[src/rtl/muldiv_pkg.sv]
// Shared definitions for the HI/LO multiply/divide sequencing controller:
// op codes, unit select encodings and controller state encoding.
package muldiv_pkg;

    localparam logic [2:0] OP_NOP  = 3'd0;
    localparam logic [2:0] OP_MULT = 3'd1;
    localparam logic [2:0] OP_DIV  = 3'd2;
    localparam logic [2:0] OP_MFHI = 3'd3;
    localparam logic [2:0] OP_MFLO = 3'd4;
    localparam logic [2:0] OP_MTHI = 3'd5;
    localparam logic [2:0] OP_MTLO = 3'd6;
    localparam logic [2:0] OP_RSVD = 3'd7;

    localparam logic [1:0] MD_MUL = 2'b00;
    localparam logic [1:0] MD_DIV = 2'b01;

    localparam logic SEL_HIGH = 1'b1;
    localparam logic SEL_LOW  = 1'b0;

    typedef enum logic [1:0] {
        S_IDLE   = 2'd0,
        S_BUSY   = 2'd1,
        S_COMMIT = 2'd2
    } state_t;

    // NOP and the reserved code never touch the unit and never stall.
    function automatic logic is_real_op(input logic [2:0] code);
        return (code != OP_NOP) && (code != OP_RSVD);
    endfunction

endpackage

[src/rtl/muldiv_ctrl.sv]
// Sequencing controller for the HI/LO multiply/divide unit.
// Ports: Clk, Reset (sync, active-high); Op_Valid/Op_Code from decode;
// MUL_Flag completion from the unit; Stall back to decode; MUL_Start,
// MUL_SelMD, MUL_SelHL, MUL_Write unit controls; Rd_Valid for MFHI/MFLO;
// Busy while an operation or HI/LO commit is in flight.
module muldiv_ctrl
    import muldiv_pkg::*;
#(
    parameter int unsigned MUL_LAT = 2,
    parameter int unsigned DIV_LAT = 2
) (
    input  logic       Clk,
    input  logic       Reset,
    input  logic       Op_Valid,
    input  logic [2:0] Op_Code,
    input  logic       MUL_Flag,
    output logic       Stall,
    output logic       MUL_Start,
    output logic [1:0] MUL_SelMD,
    output logic       MUL_SelHL,
    output logic       MUL_Write,
    output logic       Rd_Valid,
    output logic       Busy
);

    localparam logic [3:0] MUL_CNT = 4'(MUL_LAT - 1);
    localparam logic [3:0] DIV_CNT = 4'(DIV_LAT - 1);

    state_t     state;
    state_t     state_d;
    logic [3:0] cnt;
    logic [3:0] cnt_d;
    logic       req;

    assign req = Op_Valid && is_real_op(Op_Code);

    always_ff @(posedge Clk) begin
        if (Reset) begin
            state <= S_IDLE;
            cnt   <= 4'd0;
        end else begin
            state <= state_d;
            cnt   <= cnt_d;
        end
    end

    always_comb begin
        state_d   = state;
        cnt_d     = cnt;
        Stall     = 1'b0;
        MUL_Start = 1'b0;
        MUL_SelMD = MD_MUL;
        MUL_SelHL = SEL_LOW;
        MUL_Write = 1'b0;
        Rd_Valid  = 1'b0;
        Busy      = 1'b0;
        // Outputs are combinational, so gate them during reset too.
        if (Reset) begin
            state_d = S_IDLE;
            cnt_d   = 4'd0;
        end else begin
            unique case (state)
                S_IDLE: begin
                    if (req) begin
                        unique case (Op_Code)
                            OP_MULT: begin
                                MUL_Start = 1'b1;
                                MUL_SelMD = MD_MUL;
                                state_d   = S_BUSY;
                                cnt_d     = MUL_CNT;
                            end
                            OP_DIV: begin
                                MUL_Start = 1'b1;
                                MUL_SelMD = MD_DIV;
                                state_d   = S_BUSY;
                                cnt_d     = DIV_CNT;
                            end
                            OP_MFHI: begin
                                Rd_Valid  = 1'b1;
                                MUL_SelHL = SEL_HIGH;
                            end
                            OP_MFLO: begin
                                Rd_Valid  = 1'b1;
                                MUL_SelHL = SEL_LOW;
                            end
                            OP_MTHI: begin
                                MUL_Write = 1'b1;
                                MUL_SelHL = SEL_HIGH;
                            end
                            OP_MTLO: begin
                                MUL_Write = 1'b1;
                                MUL_SelHL = SEL_LOW;
                            end
                            default: ;
                        endcase
                    end
                end
                S_BUSY: begin
                    Busy  = 1'b1;
                    Stall = req;
                    if (cnt != 4'd0) begin
                        cnt_d = cnt - 4'd1;
                    end else if (MUL_Flag) begin
                        // Flag is only honoured once the minimum latency has run out.
                        state_d = S_COMMIT;
                    end
                end
                S_COMMIT: begin
                    Busy    = 1'b1;
                    Stall   = req;
                    state_d = S_IDLE;
                end
                default: begin
                    state_d = S_IDLE;
                    cnt_d   = 4'd0;
                end
            endcase
        end
    end

endmodule

[config.mk]
export PLATFORM = asap7
export DESIGN_NAME = muldiv_ctrl
export DESIGN_NICKNAME = d
export VERILOG_FILES = /design/src/rtl/muldiv_pkg.sv /design/src/rtl/muldiv_ctrl.sv
export SDC_FILE = /design/constraint.sdc
export NUM_CORES = 1
export LEC_CHECK = 0
export ABC_AREA = 1
export BUFFER_PORTS_ARGS = -buffer_cell BUFx4_ASAP7_75t_R
export CAP_MARGIN = 5
export CORE_AREA = 1.2 1.2 5.3 5.5
export CORNER = TC
export DETAILED_ROUTE_END_ITERATION = 10
export DIE_AREA = 0 0 6.5 6.7
export PLACE_DENSITY = 0.74
export SETUP_SLACK_MARGIN = 50.0
export SLEW_MARGIN = 25
export SYNTH_ARGS = -nofsm -noshare
export SYNTH_HDL_FRONTEND = slang
export SYNTH_SLANG_ARGS = --single-unit
export TNS_END_PERCENT = 50
[constraint.sdc]
# times in ps, capacitances in fF
create_clock -name Clk -period 300 [get_ports Clk]
set_input_delay 0 -clock Clk [delete_from_list [all_inputs] [get_ports Clk]]
set_output_delay 0 -clock Clk [all_outputs]
set_load 2 [all_outputs]
==> results of run 1 <==
==> state kept, by name, indices dropped and copies added, names as in the netlist <==
register / cells
cnt: 4
state: 2
==> stage by stage <==
step / util (%) / std cells
final: 63.2 / 115
after global routing: 63.2 / 115
after CTS: 63.1 / 115
after detailed placement: 60.8 / 110
after global placement: 60.8 / 110
after floorplan: - / 69
==> tightest hold or removal path: stages <==
cell    delay, ps
BUFx4          22
AND3x1         19
AND3x1         16
==> cell families after synthesis <==
family	count (synthesis)	synth area share, %
simple gates	31	38.0
buf+inv	12	8.94
other cells	1	0.547
flops	6	21.9
xor+xnor	3	6.20
compound gates	16	24.5
==> what timing repair did <==
item	CTS	global route
endpoints found under the hold margin	2	0
cloned	0	0
endpoints found under the setup margin	1	4
gates resized for setup	1	1
hold buffers	2	0
==> final timing paths <==
| path | start | endpoint | depth (start not counted) |
|---|---|---|---|
| min reg2reg | cnt[3]$_SDFFE_PP0P_ | cnt[3]$_SDFFE_PP0P_ | 1 |
| min | MUL_Flag | state[1]$_SDFFE_PP0P_ | 3 |
| max reg2reg | state[0]$_SDFFE_PP0P_ | cnt[0]$_SDFFE_PP0P_ | 5 |
| max | state[1]$_SDFFE_PP0P_ | Stall | 5 |
==> power by group through the flow <==
stage	sequential [uW]	clock, uW	combinational, uW
after floorplan	29.1	0	22.9
after global placement	30.1	0	27.6
after detailed placement	30.1	0	27.7
after CTS	29.5	18.3	28.2
after global routing	29.7	19.7	29.7
final	29.6	18.0	28.2
==> cell usage in the layout (no fill, tap or decap) <==
| cell type | count |
|---|---|
| AND5x1 | 1 |
| NOR2x2 | 2 |
| INVx1 | 7 |
| NAND3x1 | 1 |
| AND2x2 | 4 |
| DFFHQNx1 | 4 |
| OAI21x1 | 3 |
| NAND2x1 | 7 |
| INVx2 | 2 |
| NAND2x2 | 1 |
| XNOR2x2 | 2 |
| INVx3 | 1 |
| OR3x1 | 4 |
| BUFx2 | 5 |
| TIELOx1 | 1 |
| OA21x2 | 1 |
| AND4x1 | 1 |
| XOR2x1 | 1 |
| BUFx4 | 13 |
| DFFHQNx2 | 2 |
| NOR2x1 | 5 |
| AOI21x1 | 9 |
| AND4x2 | 1 |
| AND3x1 | 4 |
| AOI211x1 | 2 |
| AO21x2 | 1 |
==> layer usage <==
| metal | share of wire (%) | GRT usage, % |
|---|---|---|
| M2 | 38 | 9.34 |
| M3 | 42 | 7.77 |
| M4 | 11 | 1.55 |
| M5 | 7.7 | 2.57 |
| M6 | 0 | 0 |
| M7 | 0 | 0 |
==> area by class of cell <==
type                       count  area (um^2)
tap                           30        0.875
inverter                      10        0.496
multi-input combinational     50         5.48
timing repair buffer          15         1.47
sequential                     6         1.78
clock buffer                   3        0.219
fill                          93         6.04
tie                            1       0.0437
==> summary.md, run 1 <==
| Metric | Value |
|---|---|
| Status | `completed` |
| Routed vias/inst | `5.54` |
| Slowest CP cell | `DFFHQNx2` |
| # DRC | `0` |
| PwrDens | `7320 nW/um^2` |
| Routed WL | `142 um` |
| Flop-to-flop setup slack | `105 ps` |
| Switching power | `26.6 uW` |
| Sequential power share | `39.0%` |
| Final HPWL DP | `120 um` |
| Sw Share | `35.1%` |
| Core ar. | `16.4 um^2` |
| Seq/Total Area, Yosys | `21.9%` |
| H-Tree Level Count | `1` |
| First-pass GRT wire length | `235 um` |
| Clock latency at the later pin of the worst-skew pair | `36 ps` |
| FMAX | `4.14 GHz` |
| Syn_area_per_cell | `0.116 um^2` |
| Vias | `637` |
| Final GP Congestion | `0.509` |
| Die area | `43.6 um^2` |
| Die width | `6.50 um` |
| Synthesized flop and latch total | `6` |
| Leakage power | `0.00905 uW` |
| Yosys warns | `1` |
| Slack of the critical path | `58.3 ps` |
| Fin nets | `94` |
| Post-synth cell types | `25` |
| Final Cell Area | `10.4 um^2` |
| Global-route usage over all layers | `4.31%` |
| Worst vdd ir | `1.49 mV` |
| Commonest cells post-synth | `9 x AOI21x1, 7 x INVx1, 7 x NAND2x1, 6 x DFFHQNx1, 5 x NOR2x1` |
| Async SR Flop Fraction | `0%` |
| Syn nets | `76` |
| Yosys top cell area share | `21.9%` |
| Final Setup Violations | `0` |
| Tmin final | `242 ps` |
| WL/cell | `1.23 um` |
| Final Hold Fails | `0` |
| Clk_skew | `1.31 ps` |
| CP top delay family | `flip-flops` |
| CTS Root Cell | `BUFx2` |
| Combinational group share of total power | `37.2%` |
| Largest cells by area after synthesis | `DFFHQNx1 22%, AOI21x1 13%, NAND2x1 7.7%, NOR2x1 5.5%, AND2x2 4.4%` |
| Post-synthesis cell type with the largest combined area | `DFFHQNx1` |
| Setup TNS | `0 ps` |
| Routed Antenna Nets | `0` |
| Routed wl M4 | `15 um` |
| Setup bufs post-CTS | `0` |
| Most numerous cell in the Yosys netlist | `AOI21x1` |
| I/O pin total | `15` |
| Internal power | `49.3 uW` |
| M3 wire length | `60 um` |
| WHS | `8.16 ps` |
| Max-slew headroom | `83.3%` |
| Critical path type | `reg2out` |
| Hold WC Path Type | `in2reg` |
| Placed cell areas | `9.97 um^2` |
| Tcrit/Tclk final | `80.6%` |
| Total gr overflow | `0` |
| Worst Path Buf+Inv | `1` |
| Clock share of power | `23.8%` |
| Share of cells above drive strength 1 | `41.2%` |
| Mapped cell area | `7.99 um^2` |
| CP endpoint kind | `output port` |
| Die span in y | `6.70 um` |
| Total CTS buffers | `3` |
| Req. time, crit path | `300 ps` |
| Tot Pwr | `75.9 uW` |
| CP max stage delay | `79 ps` |
| Routed length on M2 | `54 um` |
| Starting Density | `48.7%` |
| CTS tree | `built` |
| Iter 0 DRT Violations | `17` |
| Clock Pin Slew Worst Setup and Hold Paths | `12 ps` |
| Largest net degree at the start of global routing | `8` |
| Vias in the first global route | `602` |
| IO Port Bufs | `13` |
| RSZ-0062 raised after global routing | `false` |
| Pre-CTS WS | `89.7 ps` |
| Arrival @ worst endpoint | `242 ps` |
| Clock tree buffer depth | `2` |
| Cell chain of the critical path | `NAND2x2 -> NOR2x2 -> AO21x2 -> AND2x2 -> BUFx4` |
| Clock Sinks | `6` |
| Drt pass-1 iters | `2` |
| Primary FF master, synth | `DFFHQNx1` |
| Ant diodes | `0` |
| Slew Limit Fails | `0` |
| Cells after Synth | `69` |
| Worst-Margin Slew | `53.5 ps` |
| Row cnt | `15` |
| Max cap viols | `0` |
| Crit path max fanout | `6` |
| Crit start category | `flip-flop` |
| Area delta synth->final | `29.7%` |
(Power assumes the default switching activity.)
==> run 2, diff against run 1 <==
--- a/config.mk
+++ b/config.mk
@@ -8,11 +8,11 @@
 export ABC_AREA = 1
 export BUFFER_PORTS_ARGS = -buffer_cell BUFx4_ASAP7_75t_R
 export CAP_MARGIN = 5
-export CORE_AREA = 1.2 1.2 5.3 5.5
+export CORE_MARGIN = 1.2
+export CORE_UTILIZATION = 47
 export CORNER = TC
 export DETAILED_ROUTE_END_ITERATION = 10
-export DIE_AREA = 0 0 6.5 6.7
-export PLACE_DENSITY = 0.74
+export PLACE_DENSITY = 0.75
 export SETUP_SLACK_MARGIN = 50.0
 export SLEW_MARGIN = 25
 export SYNTH_ARGS = -nofsm -noshare
==> constraint.sdc (replaced) <==
# times in ps, capacitances in fF
create_clock -name Clk -period 205 [get_ports Clk]
set_input_delay 0 -clock Clk [delete_from_list [all_inputs] [get_ports Clk]]
set_output_delay 0 -clock Clk [all_outputs]
set_load 2 [all_outputs]
==> summary.md, run 2 (synthesis gave the netlist of run 1 again) <==
| Metric | Value |
|---|---|
| Max-slew headroom | `84.5%` |
| Cells on worst reg2reg path | `6` |
| Leakage power | `0.0121 uW` |
| Final Hold Fails | `0` |
| Status | `finished with violations` |
| CTS Root Cell | `BUFx2` |
| Tmin final | `208 ps` |
| Commonest non-fill, non-tap cell in the layout | `BUFx3` |
| Total gr overflow | `0` |
| Row cnt | `14` |
| M2 usage | `11.5%` |
| Routed vias/inst | `5.73` |
| Total CTS buffers | `3` |
| Starting Density | `52.2%` |
| Most frequent cells in the layout | `10 x BUFx3, 9 x AOI21x1, 7 x INVx1, 7 x BUFx4` |
| Grt M3 use | `8.90%` |
| Clock tree buffer depth | `2` |
| Clk_skew | `3.02 ps` |
| Flop-to-flop setup slack | `4 ps` |
| Slack of the critical path | `-3.31 ps` |
| CP max stage delay | `66 ps` |
| PwrDens | `10600 nW/um^2` |
| Routed Antenna Nets | `0` |
| CP endpoint kind | `output port` |
| Worst vdd ir | `2.48 mV` |
| Max cap viols | `0` |
| First-pass GRT wire length | `277 um` |
| Critical path type | `reg2out` |
| Tcrit/Tclk final | `102%` |
| Routed wl M4 | `12 um` |
| Final GP Congestion | `0.553` |
| Vias | `716` |
| RSZ-0062 raised after global routing | `true` |
| Area delta synth->final | `49.4%` |
| FMAX | `4.80 GHz` |
| Final Setup Violations | `1` |
| Slew Limit Fails | `0` |
| Worst-Margin Slew | `49.5 ps` |
| CTS tree | `built` |
| DP Cell Count | `111` |
| Most flops, register | `cnt` |
| Cell chain of the critical path | `BUFx3 -> NOR2x2 -> AO21x2 -> AND2x2 -> BUFx6f` |
| WL/cell | `1.40 um` |
| I/O pin total | `15` |
| Hold WC Path Type | `in2reg` |
| Hold Path Depth | `3` |
| Clock Sinks | `6` |
| M4 GRT Util | `2.60%` |
| Top flop regs | `cnt (4), state (2)` |
| Finished Layout Cells | `125` |
| Drt pass-1 iters | `1` |
| Iter 0 DRT Violations | `0` |
| Beginning of the worst hold path | `MUL_Flag` |
| Routed length on M2 | `74 um` |
| Global-route usage over all layers | `5.23%` |
| H-Tree Level Count | `1` |
| Clock Pin Slew Worst Setup and Hold Paths | `14 ps` |
| Fin nets | `105` |
| Crit path max fanout | `3` |
| Final Cell Area | `11.9 um^2` |
| Vias in the first global route | `660` |
| Worst Hold Path EP | `state[1]$_SDFFE_PP0P_` |
| Slowest CP cell | `DFFHQNx1` |
| Die area | `42.5 um^2` |
| Die span in y | `6.52 um` |
| R2r endpoint | `cnt[1]$_SDFFE_PP0P_` |
| Arrival @ worst endpoint | `208 ps` |
| Core ar. | `15.3 um^2` |
| Crit start category | `flip-flop` |
| M3 wire length | `75 um` |
| Violated checks | `setup timing` |
| Clock latency at the later pin of the worst-skew pair | `38 ps` |
| Share of cells above drive strength 1 | `50.5%` |
| FF-to-FF Start | `state[0]$_SDFFE_PP0P_` |
| WHS | `3.68 ps` |
| GR peak layer | `M2` |
| IO Port Bufs | `13` |
| Final HPWL DP | `127 um` |
| Placed cell areas | `10.3 um^2` |
| Routed WL | `175 um` |
| Largest net degree at the start of global routing | `8` |
| # DRC | `0` |
| Max FFs per register | `4` |
| Req. time, crit path | `205 ps` |
| Die width | `6.52 um` |
| Ant diodes | `0` |
run 2: routing by layer:
layer	up-vias	share of wire (%)
M6	0	0
M1	282	-
M5	0	6.9
M4	13	6.9
M7	-	0
M2	393	42
M3	28	43
run 2: critical path, delay by kind of cell, from the launching register on:
family / cells / cell delay, ps
compound gates: 1 / 27
buf+inv: 2 / 45
flops: 1 / 66
simple gates: 2 / 33
run 2: what timing repair did:
action | in CTS | in global routing
pin swaps | 13 | 9
setup endpoints to repair | 13 | 13
hold buffers | 2 | 0
endpoints found under the hold margin | 2 | 0
setup buffers | 6 | 2
gates resized for setup | 10 | 3
run 2: per-stage QoR:
step | worst slack (ps) | utilization [%] | power, uW | setup TNS (ps)
after CTS | -0.612 | 75.1 | 124 | -0.612
after global routing | -10.1 | 78.0 | 131 | -26.3
after floorplan | 23.4 | - | 77.1 | 0
after global placement | 13.1 | 67.3 | 86.4 | 0
after detailed placement | 11.9 | 67.3 | 86.6 | 0
final | -3.31 | 78.0 | 127 | -3.31
run 2: how the worst max path moves through the flow:
stage	start	end	slack, ps	depth (start not counted)
floorplan	state[1]$_SDFFE_PP0P_	cnt[1]$_SDFFE_PP0P_	23	5
global placement	state[0]$_SDFFE_PP0P_	cnt[1]$_SDFFE_PP0P_	13	5
detailed placement	state[0]$_SDFFE_PP0P_	cnt[1]$_SDFFE_PP0P_	12	5
CTS	state[0]$_SDFFE_PP0P_	Stall	-0.6	5
global route	state[0]$_SDFFE_PP0P_	Stall	-10	5
finish	state[0]$_SDFFE_PP0P_	Stall	-3	5
run 2: final cells by class:
type / instances / area [um^2]
Inverter: 10 / 0.496
Multi-Input combinational cell: 50 / 5.83
Timing Repair Buffer: 26 / 2.70
Fill cell: 86 / 3.37
Tie cell: 1 / 0.0437
Sequential cell: 6 / 1.76
Clock buffer: 4 / 0.292
Tap cell: 28 / 0.816
run 2: report_power, final:
part	internal, uW	leakage, uW	total, uW	switching [uW]
Sequential	38.9	0.00139	42.0	3.02
Combinational	23.4	0.0105	50.3	26.9
Clock	19.6	0.000273	34.9	15.2
Total	81.9	0.0121	127	45.1
